This design was run with a modified .lib file in place of the original IHP SG13G2 PDK's. Gate delays, capacitances and power were changed (see the excerpt below), so these are not the results of the original IHP SG13G2. The PDK's .lef, .gds and wire RC files are unchanged.

$ cat config.mk
export PLATFORM = ihp-sg13g2
export DESIGN_NAME = alu_op_sequencer
export DESIGN_NICKNAME = d
export VERILOG_FILES = /design/src/rtl/alu_op_sequencer.sv
export SDC_FILE = /design/constraint.sdc
export NUM_CORES = 1
export LEC_CHECK = 0
export ABC_AREA = 1
export BUFFER_PORTS_ARGS = -buffer_cell sg13g2_buf_2
export CAP_MARGIN = 5
export CELL_PAD_IN_SITES_DETAIL_PLACEMENT = 1
export CELL_PAD_IN_SITES_GLOBAL_PLACEMENT = 1
export CORE_ASPECT_RATIO = 0.7
export CORE_UTILIZATION = 35
export CTS_BUF_LIST = sg13g2_buf_2 sg13g2_buf_4 sg13g2_buf_8
export CTS_CLUSTER_SIZE = 8
export DETAILED_ROUTE_END_ITERATION = 10
export LIB_FILES = /design/modified/sg13g2_stdcell_typ_1p20V_25C.lib
export PLACE_DENSITY = 0.75
export SLEW_MARGIN = 20
export SYNTH_ARGS = -nofsm -noshare
export SYNTH_HDL_FRONTEND = slang
export SYNTH_SLANG_ARGS = --single-unit
$ cat constraint.sdc
create_clock -name clk -period 1.5 [get_ports clk]
set_input_delay 0.3 -clock clk [delete_from_list [all_inputs] [get_ports clk]]
set_output_delay 0.3 -clock clk [all_outputs]
set_load 0.05 [all_outputs]
$ cat src/rtl/alu_op_sequencer.sv
// alu_op_sequencer: issues one command at a time to the 16-bit ALU
// datapath, holds select/operands for ALU_LAT cycles, then returns the
// captured result over a valid/ready handshake and keeps an accumulator.
//
// Ports:
//   clk, rst_n        clock, async active-low reset
//   cmd_valid/ready   command handshake (cmd_op, cmd_a, cmd_b, cmd_use_acc)
//   acc_clr           synchronous accumulator clear
//   alu_sel/a/b       one-hot select and operands to the ALU
//   alu_result/cout   ALU outputs
//   res_valid/ready   result handshake (res_data, res_cout, res_err)
//   acc_q             accumulator
// Optional (ALU_SEQ_STATS_EN): stat_ops, stat_errs saturating counters.
module alu_op_sequencer #(
    parameter int WIDTH   = 16,
    parameter int ALU_LAT = 1
) (
    input  logic             clk,
    input  logic             rst_n,
    input  logic             cmd_valid,
    output logic             cmd_ready,
    input  logic [3:0]       cmd_op,
    input  logic [WIDTH-1:0] cmd_a,
    input  logic [WIDTH-1:0] cmd_b,
    input  logic             cmd_use_acc,
    input  logic             acc_clr,
    output logic [11:0]      alu_sel,
    output logic [WIDTH-1:0] alu_a,
    output logic [WIDTH-1:0] alu_b,
    input  logic [WIDTH-1:0] alu_result,
    input  logic             alu_cout,
    output logic             res_valid,
    input  logic             res_ready,
    output logic [WIDTH-1:0] res_data,
    output logic             res_cout,
    output logic             res_err,
    output logic [WIDTH-1:0] acc_q
`ifdef ALU_SEQ_STATS_EN
    ,
    output logic [15:0]      stat_ops,
    output logic [15:0]      stat_errs
`endif
);

    typedef enum logic [1:0] {
        IDLE,
        EXEC,
        DONE
    } state_t;

    localparam logic [11:0] SEL_CLR = 12'h800;
    localparam logic [3:0]  LAT_M1  = 4'(ALU_LAT - 1);

    state_t      state, state_nx;
    logic [3:0]  cnt;
    logic        err_q;
    logic [11:0] dec_sel;
    logic        dec_err;
    logic        cmd_fire;
    logic        res_fire;

    always_comb begin
        dec_sel = SEL_CLR;
        dec_err = 1'b0;
        unique case (cmd_op)
            4'h0: dec_sel = 12'h001;
            4'h1: dec_sel = 12'h002;
            4'h2: dec_sel = 12'h004;
            4'h3: dec_sel = 12'h008;
            4'h4: dec_sel = 12'h010;
            4'h5: dec_sel = 12'h020;
            4'h6: dec_sel = 12'h040;
            4'h8: dec_sel = 12'h080;
            4'h9: dec_sel = 12'h100;
            4'hA: dec_sel = 12'h200;
            4'hB: dec_sel = 12'h400;
            default: begin
                dec_sel = SEL_CLR;
                dec_err = 1'b1;
            end
        endcase
    end

    assign cmd_fire = cmd_valid & cmd_ready;
    assign res_fire = res_valid & res_ready;

    // State register
    always_ff @(posedge clk or negedge rst_n) begin
        if (!rst_n) state <= IDLE;
        else        state <= state_nx;
    end

    // Next-state logic
    always_comb begin
        state_nx = state;
        unique case (state)
            IDLE:    if (cmd_fire)     state_nx = EXEC;
            EXEC:    if (cnt == 4'd0)  state_nx = DONE;
            DONE:    if (res_ready)    state_nx = IDLE;
            default:                   state_nx = IDLE;
        endcase
    end

    // Handshake outputs follow the state directly
    always_comb begin
        cmd_ready = (state == IDLE);
        res_valid = (state == DONE);
    end

    // Issue/capture datapath
    always_ff @(posedge clk or negedge rst_n) begin
        if (!rst_n) begin
            alu_sel  <= SEL_CLR;
            alu_a    <= '0;
            alu_b    <= '0;
            err_q    <= 1'b0;
            cnt      <= 4'd0;
            res_data <= '0;
            res_cout <= 1'b0;
            res_err  <= 1'b0;
        end else begin
            unique case (state)
                IDLE: begin
                    if (cmd_fire) begin
                        alu_sel <= dec_sel;
                        alu_a   <= cmd_use_acc ? acc_q : cmd_a;
                        alu_b   <= cmd_b;
                        err_q   <= dec_err;
                        cnt     <= LAT_M1;
                    end
                end
                EXEC: begin
                    if (cnt != 4'd0) begin
                        cnt <= cnt - 4'd1;
                    end else begin
                        // Illegal commands return zero regardless of ALU
                        res_data <= err_q ? '0 : alu_result;
                        res_cout <= ~err_q & alu_cout;
                        res_err  <= err_q;
                        alu_sel  <= SEL_CLR;
                    end
                end
                default: ;
            endcase
        end
    end

    // Accumulator: clear has priority over write-back
    always_ff @(posedge clk or negedge rst_n) begin
        if (!rst_n)        acc_q <= '0;
        else if (acc_clr)  acc_q <= '0;
        else if (res_fire) acc_q <= res_data;
    end

`ifdef ALU_SEQ_STATS_EN
    always_ff @(posedge clk or negedge rst_n) begin
        if (!rst_n) begin
            stat_ops  <= 16'd0;
            stat_errs <= 16'd0;
        end else if (acc_clr) begin
            stat_ops  <= 16'd0;
            stat_errs <= 16'd0;
        end else if (res_fire) begin
            if (stat_ops != 16'hFFFF)
                stat_ops <= stat_ops + 16'd1;
            if (res_err && stat_errs != 16'hFFFF)
                stat_errs <= stat_errs + 16'd1;
        end
    end
`endif

endmodule

$ cat ihp-sg13g2_excerpts/config.mk
# From ihp-sg13g2/config.mk (excerpt)
# The design's config.mk overrides what is set with ?=.
export DONT_USE_CELLS += \
sg13g2_lgcp_1 \
sg13g2_sighold \
sg13g2_slgcp_1 \
sg13g2_dfrbp_2
export CORE_MARGIN ?= 17.5
export PLACE_DENSITY ?= 0.65
export MIN_ROUTING_LAYER    ?= Metal2
export MAX_ROUTING_LAYER    ?= Metal5
$ cat ihp-sg13g2_excerpts/tech.lef
# From ihp-sg13g2/lef/sg13g2_tech.lef (excerpt)
LAYER Metal2
  TYPE ROUTING ;
  DIRECTION VERTICAL ;
  PITCH 0.48 ;
  WIDTH 0.20 ;
END Metal2
LAYER Metal3
  TYPE ROUTING ;
  DIRECTION HORIZONTAL ;
  PITCH 0.42 ;
  WIDTH 0.20 ;
END Metal3
LAYER Metal4
  TYPE ROUTING ;
  DIRECTION VERTICAL ;
  PITCH 0.48 ;
  WIDTH 0.20 ;
END Metal4
LAYER Metal5
  TYPE ROUTING ;
  DIRECTION HORIZONTAL ;
  PITCH 0.42 ;
  WIDTH 0.20 ;
END Metal5
# From ihp-sg13g2/lef/sg13g2_stdcell.lef (excerpt)
SITE CoreSite
  CLASS CORE ;
  SIZE 0.48 BY 3.78 ;
END CoreSite
$ cat ihp-sg13g2_excerpts/setRC.tcl
# From ihp-sg13g2/setRC.tcl (excerpt)
# kohm/um and pF/um, for estimates until the routed wires are extracted.
set_layer_rc -layer Metal2 -resistance 2.53519E-03 -capacitance 1.69121E-04
set_layer_rc -layer Metal3 -resistance 1.54329E-03 -capacitance 1.82832E-04
set_layer_rc -layer Metal4 -resistance 6.31424E-04 -capacitance 1.66454E-04
set_layer_rc -layer Metal5 -resistance 6.84051E-04 -capacitance 8.57431E-05
set_wire_rc -signal -resistance 2.07259E-03 -capacitance 1.73072E-04
set_wire_rc -clock -resistance 2.48603E-03 -capacitance 1.44812E-04
$ cat ihp-sg13g2_excerpts/modified/cells.lib
/* modified .lib (not the original values) */
/* Excerpt of the modified library that the flow read. It holds, for a selection of cell families,
   the type with the most total area after synthesis of the first run. It also covers part of the
   worst setup path after synthesis of the first run. Delay tables are given for some arcs of that
   path, cut to the rows and columns near its slews and loads. Of an arc's conditions, only those
   that set its delay on the path are kept. The other tables are samples, cut to their first index
   points. Everything else is left out. */
/* /design/modified/sg13g2_stdcell_typ_1p20V_25C.lib (modified) */
library (sg13g2_stdcell_typ_1p20V_25C) {
  delay_model : table_lookup;
  capacitive_load_unit (1,pf);
  leakage_power_unit : "1pW";
  time_unit : "1ns";
  voltage_unit : "1V";
  input_threshold_pct_fall : 50;
  input_threshold_pct_rise : 50;
  nom_voltage : 1.2;
  output_threshold_pct_fall : 50;
  output_threshold_pct_rise : 50;
  slew_lower_threshold_pct_fall : 20;
  slew_lower_threshold_pct_rise : 20;
  slew_upper_threshold_pct_fall : 80;
  slew_upper_threshold_pct_rise : 80;
  power_lut_template (POWER_7x7ds1) {
    variable_1 : input_transition_time;
    variable_2 : total_output_net_capacitance;
  }
  lu_table_template (TIMING_DELAY_7x7ds1) {
    variable_1 : input_net_transition;
    variable_2 : total_output_net_capacitance;
  }
  power_lut_template (passive_POWER_7x1ds1) {
    variable_1 : input_transition_time;
  }
  cell (sg13g2_a21oi_1) {
    area : 9.072;
    cell_leakage_power : 161.413;
    pin (Y) {
      direction : "output";
      function : "!((A1*A2)+B1)";
      timing () {
        related_pin : "A2";
        timing_sense : negative_unate;
        timing_type : combinational;
        cell_rise (TIMING_DELAY_7x7ds1) {
          index_1 ("0.0966, 0.174");
          index_2 ("0.001, 0.0234");
          values ( \
            "0.0947619, 0.250386", \
            "0.114155, 0.282123" \
          );
        }
      }
      timing () {
        related_pin : "B1";
        timing_sense : negative_unate;
        timing_type : combinational;
        when : "(A1 * !A2)";
        cell_fall (TIMING_DELAY_7x7ds1) {
          index_1 ("0.0186, 0.0966");
          index_2 ("0.001, 0.0234");
          values ( \
            "0.0253777, 0.0847625", \
            "0.0502153, 0.137396" \
          );
        }
      }
      internal_power () {
        related_pin : "B1";
        rise_power (POWER_7x7ds1) {
          index_1 ("0.0186, 0.0966, 0.174");
          index_2 ("0.001, 0.0234");
          values ( \
            "0.0014772, 0.00177194", \
            "0.00143805, 0.00160801", \
            "0.00153949, 0.00155758" \
          );
        }
      }
    }
    pin (A1) {
      direction : "input";
      capacitance : 0.00325503;
      rise_capacitance : 0.00322479;
      fall_capacitance : 0.00328527;
    }
    pin (A2) {
      direction : "input";
      capacitance : 0.00329345;
      rise_capacitance : 0.00334349;
      fall_capacitance : 0.00324341;
    }
    pin (B1) {
      direction : "input";
      capacitance : 0.00310855;
      rise_capacitance : 0.0031847;
      fall_capacitance : 0.00303241;
    }
  }
  cell (sg13g2_buf_1) {
    area : 7.2576;
    cell_leakage_power : 193.055;
    pin (X) {
      direction : "output";
      function : "A";
      timing () {
        related_pin : "A";
        timing_sense : positive_unate;
        timing_type : combinational;
        cell_fall (TIMING_DELAY_7x7ds1) {
          index_1 ("0.0966, 0.174, 0.3294");
          index_2 ("0.0234, 0.039");
          values ( \
            "0.183355, 0.22844", \
            "0.210869, 0.256093", \
            "0.25102, 0.296122" \
          );
        }
      }
    }
    pin (A) {
      direction : "input";
      capacitance : 0.00271607;
      rise_capacitance : 0.00275128;
      fall_capacitance : 0.00268086;
    }
  }
  cell (sg13g2_buf_2) {
    area : 9.072;
    pin (X) {
      direction : "output";
      function : "A";
      timing () {
        related_pin : "A";
        timing_sense : positive_unate;
        timing_type : combinational;
        cell_fall (TIMING_DELAY_7x7ds1) {
          index_1 ("0.174, 0.3294");
          index_2 ("0.001, 0.0468, 0.078");
          values ( \
            "0.156325, 0.23982, 0.285455", \
            "0.199736, 0.289369, 0.334929" \
          );
        }
      }
    }
    pin (A) {
      direction : "input";
      capacitance : 0.00314311;
      rise_capacitance : 0.0031956;
      fall_capacitance : 0.00309062;
    }
  }
  cell (sg13g2_dfrbpq_1) {
    area : 48.9888;
    cell_leakage_power : 949.56;
    pin (Q) {
      direction : "output";
      function : "IQ";
      timing () {
        related_pin : "CLK";
        timing_sense : non_unate;
        timing_type : rising_edge;
        cell_fall (TIMING_DELAY_7x7ds1) {
          index_1 ("0.0186, 0.0966");
          index_2 ("0.001, 0.0234");
          values ( \
            "0.31937, 0.432874", \
            "0.397221, 0.510986" \
          );
        }
      }
    }
    pin (CLK) {
      direction : "input";
      capacitance : 0.00235423;
      rise_capacitance : 0.00252395;
      fall_capacitance : 0.00215622;
      internal_power () {
        rise_power (passive_POWER_7x1ds1) {
          index_1 ("0.0186, 0.0966");
          values ( \
            "0.00740136, 0.00714254" \
          );
        }
      }
    }
    pin (D) {
      direction : "input";
      capacitance : 0.00120668;
      rise_capacitance : 0.0011981;
      fall_capacitance : 0.00121526;
    }
    pin (RESET_B) {
      direction : "input";
      capacitance : 0.00432366;
      rise_capacitance : 0.0043321;
      fall_capacitance : 0.00431662;
    }
    ff (IQ,IQN) {
      clear : "RESET_B'";
      clocked_on : "CLK";
      next_state : "D";
    }
  }
  cell (sg13g2_inv_1) {
    area : 5.4432;
    cell_leakage_power : 84.4243;
    pin (Y) {
      direction : "output";
      function : "!(A)";
      timing () {
        related_pin : "A";
        timing_sense : negative_unate;
        timing_type : combinational;
        cell_rise (TIMING_DELAY_7x7ds1) {
          index_1 ("0.0186, 0.0966, 0.174");
          index_2 ("0.001, 0.0234");
          values ( \
            "0.0300245, 0.123949", \
            "0.0581568, 0.185973", \
            "0.0722106, 0.235104" \
          );
        }
      }
      internal_power () {
        related_pin : "A";
        rise_power (POWER_7x7ds1) {
          index_1 ("0.0186, 0.0966, 0.174");
          index_2 ("0.001, 0.0234");
          values ( \
            "0.00110841, 0.00142535", \
            "0.00110808, 0.00124892", \
            "0.00124202, 0.00120826" \
          );
        }
      }
    }
    pin (A) {
      direction : "input";
      capacitance : 0.00278143;
      rise_capacitance : 0.00283162;
      fall_capacitance : 0.00273124;
    }
  }
  cell (sg13g2_mux2_1) {
    area : 18.144;
    cell_leakage_power : 379.362;
    pin (X) {
      direction : "output";
      function : "(!S*A0)+(S*A1)";
      timing () {
        related_pin : "A0";
        timing_sense : positive_unate;
        timing_type : combinational;
        cell_rise (TIMING_DELAY_7x7ds1) {
          index_1 ("0.0186, 0.0966, 0.174");
          index_2 ("0.001, 0.0234, 0.039");
          values ( \
            "0.110423, 0.209128, 0.27117", \
            "0.16006, 0.25923, 0.321407", \
            "0.193837, 0.294255, 0.356633" \
          );
        }
      }
    }
    pin (A0) {
      direction : "input";
      capacitance : 0.00316983;
      rise_capacitance : 0.00321823;
      fall_capacitance : 0.00312141;
    }
    pin (A1) {
      direction : "input";
      capacitance : 0.00328846;
      rise_capacitance : 0.00333667;
      fall_capacitance : 0.00324024;
    }
    pin (S) {
      direction : "input";
      capacitance : 0.00575735;
      rise_capacitance : 0.00581011;
      fall_capacitance : 0.00570459;
    }
  }
  cell (sg13g2_nand2_1) {
    area : 7.2576;
    cell_leakage_power : 97.4947;
    pin (Y) {
      direction : "output";
      function : "!(A*B)";
      timing () {
        related_pin : "A";
        timing_sense : negative_unate;
        timing_type : combinational;
        cell_fall (TIMING_DELAY_7x7ds1) {
          index_1 ("0.3294, 0.6408");
          index_2 ("0.001, 0.0234, 0.039");
          values ( \
            "0.138334, 0.426877, 0.561233", \
            "0.179675, 0.563943, 0.735372" \
          );
        }
      }
    }
    pin (A) {
      direction : "input";
      capacitance : 0.00300137;
      rise_capacitance : 0.00304475;
      fall_capacitance : 0.00295799;
    }
    pin (B) {
      direction : "input";
      capacitance : 0.00309724;
      rise_capacitance : 0.00321987;
      fall_capacitance : 0.00297461;
    }
  }
  cell (sg13g2_nor2_1) {
    area : 7.2576;
    cell_leakage_power : 79.6066;
    pin (Y) {
      direction : "output";
      function : "!(A+B)";
    }
    pin (A) {
      direction : "input";
      capacitance : 0.00374004;
      rise_capacitance : 0.00370498;
      fall_capacitance : 0.00377509;
    }
    pin (B) {
      direction : "input";
      capacitance : 0.00359044;
      rise_capacitance : 0.00368111;
      fall_capacitance : 0.00349977;
    }
  }
  cell (sg13g2_nor2_2) {
    area : 10.8864;
    pin (Y) {
      direction : "output";
      function : "!(A+B)";
      timing () {
        related_pin : "B";
        timing_sense : negative_unate;
        timing_type : combinational;
        cell_rise (TIMING_DELAY_7x7ds1) {
          index_1 ("0.0186, 0.0966, 0.174");
          index_2 ("0.039, 0.0648, 0.108");
          values ( \
            "0.298648, 0.452708, 0.709843", \
            "0.370646, 0.525784, 0.783649", \
            "0.437596, 0.597007, 0.855652" \
          );
        }
      }
    }
    pin (A) {
      direction : "input";
      capacitance : 0.00713808;
      rise_capacitance : 0.00708185;
      fall_capacitance : 0.00719432;
    }
    pin (B) {
      direction : "input";
      capacitance : 0.00689331;
      rise_capacitance : 0.00707388;
      fall_capacitance : 0.00671274;
    }
  }
  cell (sg13g2_o21ai_1) {
    area : 9.072;
    cell_leakage_power : 134.238;
    pin (Y) {
      direction : "output";
      function : "!((A1+A2)*B1)";
      timing () {
        related_pin : "A1";
        timing_sense : negative_unate;
        timing_type : combinational;
        cell_rise (TIMING_DELAY_7x7ds1) {
          index_1 ("0.0186, 0.0966");
          index_2 ("0.001, 0.0234, 0.039");
          values ( \
            "0.134351, 0.44949, 0.665278", \
            "0.19165, 0.514624, 0.730981" \
          );
        }
      }
    }
    pin (A1) {
      direction : "input";
      capacitance : 0.00330412;
      rise_capacitance : 0.0033949;
      fall_capacitance : 0.00321334;
    }
    pin (A2) {
      direction : "input";
      capacitance : 0.00327379;
      rise_capacitance : 0.00345699;
      fall_capacitance : 0.00309059;
    }
    pin (B1) {
      direction : "input";
      capacitance : 0.00314544;
      rise_capacitance : 0.00323363;
      fall_capacitance : 0.00305725;
    }
  }
  cell (sg13g2_xnor2_1) {
    area : 14.5152;
    cell_leakage_power : 235.668;
    pin (Y) {
      direction : "output";
      function : "!(A^B)";
      timing () {
        related_pin : "A";
        timing_sense : non_unate;
        timing_type : combinational;
        cell_rise (TIMING_DELAY_7x7ds1) {
          index_1 ("0.0186, 0.0966, 0.174");
          index_2 ("0.001, 0.0234");
          values ( \
            "0.0679951, 0.233019", \
            "0.102422, 0.273229", \
            "0.123809, 0.307959" \
          );
        }
      }
    }
    pin (A) {
      direction : "input";
      capacitance : 0.00494718;
      rise_capacitance : 0.00497638;
      fall_capacitance : 0.00491797;
    }
    pin (B) {
      direction : "input";
      capacitance : 0.00447771;
      rise_capacitance : 0.00449646;
      fall_capacitance : 0.00445897;
    }
  }
}
(results with the modified .lib)
== Word-level counts from Yosys, hierarchy flattened ==
Index checks and enable logic that the tools add are counted.
Widths: inputs -> output; s select.
Word-level totals
  memories: 0
  register bits: 85
  RAM bits: 0
  output and inout port bits: 80
  logic and storage cells: 61
  bits of input ports: 59
  bits in latches: 0
  bits in read-only memories: 0
Operators by class
  multiplexer cells: 16
  equality and inequality tests: 17
  reductions and logical operators: 12
  div/mod/pow operators: 0
  bitwise logic cells: 5
  $add $sub $neg: 1
  multiply operators: 0
  shift-type cells: 0
  order comparisons: 0
Operators with widths (count)
  $pmux 12 s11: 1
  $mux 16: 4
  $mux 12: 2
  $pmux 12 s2: 1
  $eq 4x4->1 const B: 4
  $eq 4x3->1 const B: 3
  $reduce_or 11->1: 1
  $reduce_and 3->1: 3
  $eq 4x2->1 const B: 2
  $logic_not 4->1: 2
  $mux 4: 2
  $pmux 4 s2: 1
  $mux 2: 3
  $ne 2x2->1 const B: 3
  $pmux 2 s3: 1
  $eq 4x1->1 const B: 1
  $ne 2x1->1 const B: 2
  $reduce_and 2->1: 2
  $reduce_bool 2->1: 2
  $reduce_bool 4->1: 1
  $sub 4x1->4 const B: 1
  $and 1x1->1: 3
  $eq 2x1->1 const B: 1
  $eq 2x2->1 const B: 1
  other kinds (3): 4

== Logic depth before layout (Yosys ltp) ==
Gate-level depths: netlist of the first run.
  depth in word-level cells: 4
  mapped depth: 8
  gate-level depth less buffers: 8

== Worst setup path before layout of the first run ==
No wires, ideal clock.
  path type: flip-flop to flip-flop
  start point: reg state[1]
  end point: reg alu_sel[0]
  setup slack: -0.604 ns
  data arrival time: 1.838 ns
  library setup time: 0.266 ns
  stages on the path, launching flop included: 7
  cell sequence: dfrbpq_1 -> nor2_2 -> nand2_1 -> buf_2 -> buf_1 -> a21oi_1 -> a21oi_1
On the way
  cells in the longest elaborated chain, start to end: 4
RTL lines
  start: declaration: RTL line 54  | state_t state, state_nx;
  start signal: assignment: RTL line 90  | else state <= state_nx;
  $logic_not 2->1 (*): RTL line 106  | cmd_ready = (state == IDLE);
  net cmd_ready: RTL line 21  | output logic cmd_ready,
  $and 1x1->1: RTL line 84  | assign cmd_fire = cmd_valid & cmd_ready;
  $ne 2x1->1 (no source line)
  $reduce_and 3->1 (no source line)
  end signal: assignment: RTL line 125  | alu_sel <= dec_sel;
  end: declaration: RTL line 27  | output logic [11:0] alu_sel,
Mark *: on every way through the listed nets, which the timed path passes. The rest lies on a longest branch.
A chain may end at the register's enable or synchronous reset.

== Final worst setup path of the first run ==
  start point: reg cnt[0]
  end point: reg alu_sel[4]
On the way
  cells in the longest elaborated chain, start to end: 3
RTL lines
  start: declaration: RTL line 55  | logic [3:0] cnt;
  start signal: assignment: RTL line 134  | cnt <= cnt - 4'd1;
  $reduce_bool 4->1: RTL line 133  | if (cnt != 4'd0) begin
  $ne 2x2->1 (no source line)
  $reduce_and 3->1 (no source line)
No other way between the ends.

== Use of the excerpt's cells after synthesis of the first run ==
Instances and area
  dfrbpq_1: count 85, total area 4164.0 µm²
  a21oi_1: count 69, total area 626.0 µm²
  inv_1: count 76, total area 413.7 µm²
  nand2_1: count 43, total area 312.1 µm²
  mux2_1: count 16, total area 290.3 µm²
  o21ai_1: count 32, total area 290.3 µm²
  nor2_1: count 22, total area 159.7 µm²
  buf_1: count 11, total area 79.8 µm²
  buf_2: count 6, total area 54.4 µm²
  nor2_2: count 3, total area 32.7 µm²
  xnor2_1: count 2, total area 29.0 µm²
  other types (9): count 54, total area 577.0 µm²
  total: count 419, total area 7029.0 µm²

== Slew, load and delay along the worst setup path after synthesis of the first run ==
No wires, ideal clock.
Start of the path
  path type: flip-flop to flip-flop
  clock arrival at the launching flip-flop: 0.0000 ns
Arc by arc
  dfrbpq_1: arc CLK to Q, transitions rise to fall, slew at the input 0.0000 ns, load capacitance 0.0181 pF, arc delay 0.3875 ns, output arrival 0.3875 ns
  nor2_2: arc B to Y, transitions fall to rise, slew at the input 0.1316 ns, load capacitance 0.0530 pF, arc delay 0.4864 ns, output arrival 0.8739 ns
  nand2_1: arc A to Y, transitions rise to fall, slew at the input 0.4927 ns, load capacitance 0.0112 pF, arc delay 0.3139 ns, output arrival 1.1878 ns
  buf_2: arc A to X, transitions fall to fall, slew at the input 0.2503 ns, load capacitance 0.0499 pF, arc delay 0.2687 ns, output arrival 1.4564 ns
  buf_1: arc A to X, transitions fall to fall, slew at the input 0.1167 ns, load capacitance 0.0324 pF, arc delay 0.2166 ns, output arrival 1.6731 ns
  a21oi_1: arc A2 to Y, transitions fall to rise, slew at the input 0.1386 ns, load capacitance 0.0032 pF, arc delay 0.1211 ns, output arrival 1.7942 ns
  a21oi_1: arc B1 to Y, transitions rise to fall, slew at the input 0.0739 ns, load capacitance 0.0012 pF, arc delay 0.0438 ns, output arrival 1.8380 ns
End of the path
  data arrival time: 1.8380 ns
  required time: 1.2340 ns
  setup slack: -0.6040 ns

(results with the modified .lib)
==> results of run 1 <==
final timing paths:
kind	to	slack (ps)	startpoint	cells after the start
setup / recovery	alu_sel[4]	-350	cnt[0]	9
hold / removal	alu_b[1]	270	cmd_b[1]	2
setup reg to reg	alu_sel[4]	-350	cnt[0]	9
hold reg to reg	alu_sel[1]	570	alu_sel[1]	2
max in group asynchronous	alu_b[0]	590	rst_n	3
min in group asynchronous	cnt[3]	450	rst_n	1
cell type report:
class	count	area [um^2]
clock buffers	17	401
clock inverters	15	81.6
fillers	1276	8860
inverters	81	490
multi-input cells	234	2520
flip-flops and latches	85	4170
repair buffers	233	2630
state kept, by name, summed over array words and instances, names as in the netlist:
signal and flops:
res_err 1, alu_b 16, err_q 1, cnt 4, res_data 16, alu_sel 12
acc_q 16, state 2, alu_a 16, res_cout 1
per-layer routing:
layer / wire length, um / global-route usage / vias up / part of all wire
Metal1: - / - / 1883 / -
Metal5: 0 / 0 / - / 0
Metal2: 9900 / 0.188 / 1655 / 0.53
Metal3: 8480 / 0.131 / 29 / 0.46
Metal4: 131 / 0 / 0 / 0.0071
cells by family after synthesis:
logic type / count (synthesis) / share of synthesized area
xor+xnor: 2 / 0.00413
simple gates: 98 / 0.112
compound gates: 118 / 0.161
flops: 85 / 0.592
mux: 16 / 0.0413
buf+inv: 100 / 0.0896
stage by stage:
stage                      util  area, um^2
final                     0.537       10300
after global routing      0.537       10300
after CTS                 0.520        9960
after detailed placement  0.470        9010
after global placement    0.470        9010
after floorplan               -        7260
power breakdown:
group | total [mW] | switching (mW) | internal, mW
clock | 1.37 | 0.610 | 0.757
sequential | 3.24 | 0.356 | 2.88
combinational | 4.42 | 2.99 | 1.43
critical path: stages (launching register included):
cell and delay (ps):
dfrbpq_2 410, buf_1 130, inv_2 60, nand3_1 170, inv_1 140, nand3_1 190, buf_4 200, buf_2 150
a21oi_2 90, a21oi_1 60
cell usage in the layout, fill, tap and decap left out, types with 16 or more instances in the layout:
cell type | Yosys | routed
a21oi_1 | 69 | 41
buf_1 | 11 | 38
buf_2 | 6 | 158
a21o_1 | 17 | 17
o21ai_1 | 32 | 32
nand2_1 | 43 | 25
mux2_1 | 16 | 16
nand2_2 | 1 | 19
buf_8 | 1 | 39
nand2b_1 | 18 | 18
a21oi_2 | 0 | 28
dfrbpq_1 | 85 | 81
inv_1 | 76 | 81
nor2_2 | 3 | 22
timing repair:
action / CTS / global route
resized for setup: 67 / 39
setup endpoints to repair: 86 / 87
pin swaps: 8 / 11
hold endpoints to repair: 0 / 0
setup buffers: 13 / 17
==> results.yml, run 1 <==
yosys:
  synthFlopType: "dfrbpq_1"
  yosys.area.top_type: "dfrbpq_1"
  synth_area_leaders: "dfrbpq_1, a21oi_1, inv_1"
  seq_area_frac_synth: 0.592
  synth-seq-cells: 85
  avgSynthCellArea_um2: 16.8
  syn_nets: 478
  netlist_area_um2: 7030
  synthMostInstantiatedCell: "dfrbpq_1"
  yosysWarningCount: 1
  ys_top_cells_by_count: "dfrbpq_1, inv_1, a21oi_1"
  synth_top_area_frac: 0.592
  syn_inst: 419
  ys_types: 20
cts:
  path_clk_slew_ps: 40
  cts.sinks: 85
  cts-htree-levels: 4
  cts_tree: "done"
  cts_root_buf: "buf_8"
  cts_made_buffers: 17
  clk-insertion-delay-late_ps: 330
  cts_hold_buf: 0
  ctsLongestPathBuffers: 2
detailed_routing:
  wl_mm: 18.5
  routed_via_density: 5.36
  wl_per_cell_um: 27.8
  dr_total_vias: 3567
  drtIter0Drc: 106
  drc: 0
  final_antenna_net_count: 0
  drt_first_pass_iters: 5
worst_setup_path:
  path_max_fanout: 4
  critPathArrivalTime_ps: 1910
  required_ps: 1570
  cp-end-kind: "flip-flop"
  start_kind: "flip-flop"
  critPathKind: "reg2reg"
placement:
  port-buffer-count: 138
  hpwl_mm: 14.3
  placed_cells: 610
  dp_slack_ps: -322
  place_congestion: 0.538
job:
  maxCapViolCount: 0
sta:
  slew_viol_final: 0
  finalSetupTns_ps: -16890
  rsz0062_at_grt: "true"
  min_period_ps: 1850
  setup_viol: 87
  hold_viol: 0
  setup_ws_ps: -346
  slew_headroom: 0.854
  drv_fanout: 1
  worstMarginPinSlew_ps: 366
  whs_ps: 270
  skew_ps: 5.42
  fin_crit_sh: 1.23
  fmax_mhz: 542
finish:
  nets: 711
  syn_to_final_growth_pct: 46.5
  antenna_cells: 0
  drive_above_1_share: 0.453
  final_cells: 665
grt:
  grt_pass1_vias: 4030
  antenna_found_initial: 0
  grt_max_degree: 17
  gr-total-overflow: 0
  track_usage: 0.0783
  grt_pass1_wl_mm: 28.0
run_status:
  status: "finished with violations"
  violations: "fanout limit, setup timing"
power:
  p_per_area_nw_per_um2: 876
  power_leakage_nw: 729
  finalPower_mw: 9.02
  max-vdd-ir-drop_uv: 8760
floorplanning:
  io_pins: 139
  initial_core_util: 0.367
  die-area_um2: 31400
  taps: 0
  die_x_um: 204
  fp-row-count: 30
  die_y_um: 154
  core_area_um2: 19200
worst_hold_path:
  hold_class: "in2reg"
No activity file was read; power rests on OpenSTA's default activity.
==> run 2: changes to the inputs <==
==> constraint.sdc (replaced) <==
create_clock -name clk -period 1.5 [get_ports clk]
set_input_delay 0.225 -clock clk [delete_from_list [all_inputs] [get_ports clk]]
set_output_delay 0.225 -clock clk [all_outputs]
set_load 0.05 [all_outputs]
(results with the modified .lib)
==> run 2 against run 1 <==
The flow still finishes with violations (fanout limit, setup timing); sequential cell count unchanged; register-to-register slack improved by 60 ps; count of clock-buffer cells in the layout unchanged; design area is 1.2% lower; cell count down 0.75%; combinational power is 2% higher; routed wire length rose by 2.4%.
==> results.yml, run 2 (same netlist as run 1, synthesis figures left out) <==
run_status:
  status: "finished with violations"
  violations: "fanout limit, setup timing"
cts:
  ctsLongestPathBuffers: 2
  cts-htree-levels: 4
  clk-insertion-delay-late_ps: 330
  cts_root_buf: "buf_8"
  cts.sinks: 85
  cts_tree: "done"
  cts_hold_buf: 0
  cts_made_buffers: 17
  path_clk_slew_ps: 40
sta:
  min_period_ps: 1790
  slew_viol_final: 0
  setup_ws_ps: -289
  fin_crit_sh: 1.19
  slew_headroom: 0.874
  fmax_mhz: 559
  setup_viol: 87
  drv_fanout: 1
  rsz0062_at_grt: "true"
  finalSetupTns_ps: -18720
  worstMarginPinSlew_ps: 315
  whs_ps: 185
  skew_ps: 5.91
  hold_viol: 0
grt:
  gr-total-overflow: 0
  antenna_found_initial: 0
  grt_pass1_wl_mm: 28.6
  grt_max_degree: 17
  grt_pass1_vias: 3978
  track_usage: 0.0806
worst_hold_path:
  hold_class: "in2reg"
finish:
  drive_above_1_share: 0.433
  final_cell_mix: "buf_2, dfrbpq_1, inv_1"
  nets: 710
  mostFrequentLayoutCell: "buf_2"
  antenna_cells: 0
  syn_to_final_growth_pct: 44.7
detailed_routing:
  dr_total_vias: 3577
  wl_per_cell_um: 28.7
  drc: 0
  drtIter0Drc: 184
  routed_via_density: 5.42
  final_antenna_net_count: 0
  wl_mm: 19.0
  drt_first_pass_iters: 4
floorplanning:
  io_pins: 139
  die_y_um: 154
  core_area_um2: 19200
  fp-row-count: 30
  die_x_um: 204
  taps: 0
  die-area_um2: 31400
  initial_core_util: 0.367
worst_setup_path:
  cpMaxStageDelayCell: "dfrbpq_2"
  critPathArrivalTime_ps: 1890
  cp-end-kind: "flip-flop"
  path_max_fanout: 7
  critPathKind: "reg2reg"
  required_ps: 1600
  crit_path_max_incr_delay_ps: 430
  crit_path_cell_trace: "nor2_2 > nand3_1 > inv_2 > buf_2 > buf_8 > a21oi_1 > a21o_1"
  start_kind: "flip-flop"
placement:
  place_congestion: 0.536
  port-buffer-count: 138
  hpwl_mm: 14.6
  dp_slack_ps: -265
power:
  max-vdd-ir-drop_uv: 13500
  p_per_area_nw_per_um2: 896
  power_leakage_nw: 731
job:
  maxCapViolCount: 0
[run 2: cell count changes in the layout (fill, tap and decap cells not counted), sizes merged]
cell	change
inv	-4
buf	-1
[run 2: path summary, 6_finish.rpt]
| path | end | slack (ps) | depth (start not counted) | start |
|---|---|---|---|---|
| setup / recovery | res_data[0] | -290 | 7 | cnt[0] |
| hold / removal | alu_b[11] | 190 | 2 | cmd_b[11] |
| setup reg to reg | res_data[0] | -290 | 7 | cnt[0] |
| hold reg to reg | res_err | 590 | 2 | res_err |
| max in group asynchronous | alu_b[4] | 550 | 3 | rst_n |
| min in group asynchronous | res_cout | 350 | 1 | rst_n |
[run 2: stage by stage]
| stage | total power, mW | util | cells | cell area [um^2] |
|---|---|---|---|---|
| after global placement | 6.93 | 0.469 | 613 | 8990 |
| after detailed placement | 7.05 | 0.469 | 613 | 8990 |
| after CTS | 8.82 | 0.514 | 652 | 9850 |
| final | 9.11 | 0.531 | 660 | 10200 |
| after global routing | 9.65 | 0.531 | 660 | 10200 |
| after floorplan | 5.69 | - | 419 | 7260 |
[run 2: power by group]
| part | total [mW] | internal, mW | switching [mW] |
|---|---|---|---|
| combinational | 4.51 | 1.47 | 3.04 |
| sequential | 3.24 | 2.88 | 0.361 |
| clock | 1.36 | 0.752 | 0.606 |
[run 2: what timing repair did]
item	CTS	global route
pin swaps	14	10
endpoints found under the hold margin	0	0
gates resized for setup	50	44
gates cloned	0	0
setup buffers	13	10
endpoints found under the setup margin	83	87
[run 2: cell type report]
class	count	area (um^2)
flip-flops and latches	85	4170
multi-input cells	234	2530
clock inverters	11	59.9
fillers	1295	8990
inverters	81	484
clock buffers	17	401
repair buffers	232	2520
[run 2: layer usage]
metal / up-vias / wire length [um] / share of wire / global-route usage
Metal1: 1883 / - / - / -
Metal2: 1674 / 10100 / 0.53 / 0.195
Metal3: 20 / 8670 / 0.46 / 0.133
Metal4: 0 / 158 / 0.0083 / 0
Metal5: - / 0 / 0 / 0
[run 2: worst max-delay path, delay by kind of cell, from the launching register on]
family	cells	cell delay (ps)
simple gates	2	460
buf+inv	3	470
compound gates	2	200
flops	1	430
==> run 3: changes to the inputs <==
--- a/config.mk
+++ b/config.mk
@@ -6,7 +6,6 @@
 export NUM_CORES = 1
 export LEC_CHECK = 0
 export ABC_AREA = 1
-export BUFFER_PORTS_ARGS = -buffer_cell sg13g2_buf_2
 export CAP_MARGIN = 5
 export CELL_PAD_IN_SITES_DETAIL_PLACEMENT = 1
 export CELL_PAD_IN_SITES_GLOBAL_PLACEMENT = 1
@@ -15,9 +14,10 @@
 export CTS_BUF_LIST = sg13g2_buf_2 sg13g2_buf_4 sg13g2_buf_8
 export CTS_CLUSTER_SIZE = 8
 export DETAILED_ROUTE_END_ITERATION = 10
+export DONT_BUFFER_PORTS = 1
 export LIB_FILES = /design/modified/sg13g2_stdcell_typ_1p20V_25C.lib
-export PLACE_DENSITY = 0.75
-export SLEW_MARGIN = 20
+export PLACE_DENSITY = 0.64
+export SLEW_MARGIN = 15
 export SYNTH_ARGS = -nofsm -noshare
 export SYNTH_HDL_FRONTEND = slang
 export SYNTH_SLANG_ARGS = --single-unit
(results with the modified .lib)
==> run 3 against run 2 <==
The run still ends with fanout limit, setup timing unresolved; design area is 6.6% lower; non-clock buffer count down 81; clock skew shrank 1.7 ps; combinational power down 2%; power decreased by 1.2%; sequential power is essentially flat; routed wire length decreased by 6.2%; critical path type unchanged; critical endpoint is now res_cout; largest cell class unchanged; largest power group unchanged.
==> results.yml, run 3 (same netlist as run 1, synthesis figures left out) <==
placement:
  port-buffer-count: 0
  place_area_um2: 8100
  dp_slack_ps: -290
  place_congestion: 0.520
  hpwl_mm: 13.0
floorplanning:
  die_x_um: 204
  core_area_um2: 19200
  io_pins: 139
  die_y_um: 154
  fp-row-count: 30
  taps: 0
  initial_core_util: 0.367
  die-area_um2: 31400
worst_setup_path:
  path_max_fanout: 8
  critPathKind: "reg2reg"
  r2r_start: "cnt[0]"
  start_kind: "flip-flop"
  r2r_end: "res_cout"
  r2r_slack_ps: -380
  crit_path_max_incr_delay_ps: 430
  required_ps: 1590
  reg2reg_depth: 7
  cp-end-kind: "flip-flop"
  cpMaxStageDelayCell: "dfrbpq_2"
  critPathArrivalTime_ps: 1970
  crit_path_cell_trace: "nor2_2 > nand3_1 > inv_2 > buf_2 > buf_8 > a21oi_1 > a21o_1"
detailed_routing:
  wl_mm: 17.8
  final_antenna_net_count: 0
  dr_total_vias: 3349
  drc: 0
  drt_first_pass_iters: 4
  routed_via_density: 5.78
  drtIter0Drc: 164
  wl_per_cell_um: 30.7
sta:
  finalSetupTns_ps: -21880
  fmax_mhz: 532
  rsz0062_at_grt: "true"
  slew_viol_final: 0
  skew_ps: 4.21
  drv_fanout: 1
  min_period_ps: 1880
  setup_viol: 87
  slew_headroom: 0.844
  hold_viol: 0
  fin_crit_sh: 1.25
  worstMarginPinSlew_ps: 392
  setup_ws_ps: -379
finish:
  antenna_cells: 0
  post-route-cell-area_um2: 9500
  mostFrequentLayoutCell: "buf_1"
  nets: 629
  drive_above_1_share: 0.275
  syn_to_final_growth_pct: 35.1
  final_cell_mix: "buf_1, dfrbpq_1, inv_1"
run_status:
  status: "finished with violations"
  violations: "fanout limit, setup timing"
power:
  switching_share: 0.445
  combPwrFrac: 0.490
  power_frac_clock: 0.152
  p_per_area_nw_per_um2: 948
  power_switching_mw: 4.00
  intPower_mw: 5.00
  finalPower_mw: 9.00
  power_leakage_nw: 769
  max-vdd-ir-drop_uv: 18500
  seqPwrFrac: 0.358
grt:
  grt_pass1_vias: 3587
  grt_max_degree: 86
  track_usage: 0.0746
  antenna_found_initial: 0
  gr-total-overflow: 0
  grt_pass1_wl_mm: 26.0
cts:
  ctsLongestPathBuffers: 2
  cts-htree-levels: 4
  cts_made_buffers: 17
  clk-insertion-delay-late_ps: 330
  cts_root_buf: "buf_8"
  cts.sinks: 85
  cts_tree: "done"
  path_clk_slew_ps: 40
worst_hold_path:
  hold_class: "in2async"
job:
  maxCapViolCount: 0
==> run 3: cell count changes in the layout (fill, tap and decap cells not counted), sizes merged <==
cell / before / now
buf: 249 / 168
==> run 3: stage by stage <==
step | util | std cells | hold WS (ps)
detailed placement | 0.423 | 529 | 446
global placement | 0.423 | 529 | 446
global route | 0.496 | 579 | 53.0
floorplan | - | 419 | 426
finish | 0.496 | 579 | 98.3
CTS | 0.469 | 569 | 76.5
==> run 3: area by class of cell <==
type                       instances  area (um^2)
inverter                          81          512
clock inverter                    11         59.9
sequential                        85         4170
clock buffer                      17          401
timing repair buffer             151         1790
fill                            1282         9660
multi-input combinational        234         2570
==> run 3: critical path: cells and delay by family (launching register included) <==
family | cells | cell delay (ps)
buffers and inverters | 3 | 470
AND/OR/NAND/NOR | 2 | 480
flip-flops | 1 | 430
AO/OA/AOI/OAI | 2 | 270
==> run 3: worst max path at each step <==
stage                 endpoint     start
floorplan            alu_a[10]  state[1]
global placement     alu_a[10]  state[1]
detailed placement      cnt[2]  state[1]
CTS                 alu_sel[7]    cnt[0]
global route          res_cout    cnt[0]
finish                res_cout    cnt[0]
==> run 3: power groups by stage <==
stage	clock network (mW)	registers [mW]	logic, mW
global placement	0	3.17	3.46
floorplan	0	4.42	1.27
global route	1.50	3.29	4.72
finish	1.37	3.22	4.41
CTS	1.40	3.21	3.94
detailed placement	0	3.21	3.58
==> run 3: layer usage <==
metal | part of all wire | track usage | up-vias | routed length [um]
Metal5 | 0 | 0 | - | 0
Metal4 | 0.0064 | 0 | 0 | 114
Metal3 | 0.42 | 0.116 | 34 | 7550
Metal2 | 0.57 | 0.191 | 1603 | 10100
Metal1 | - | - | 1712 | -
==> run 3: repair_timing <==
| action | CTS | global route |
|---|---|---|
| pin swaps | 10 | 14 |
| gates cloned | 0 | 0 |
| resized for setup | 49 | 70 |
| setup buffers | 13 | 14 |
| hold buffers | 0 | 0 |
| setup endpoints to repair | 87 | 87 |
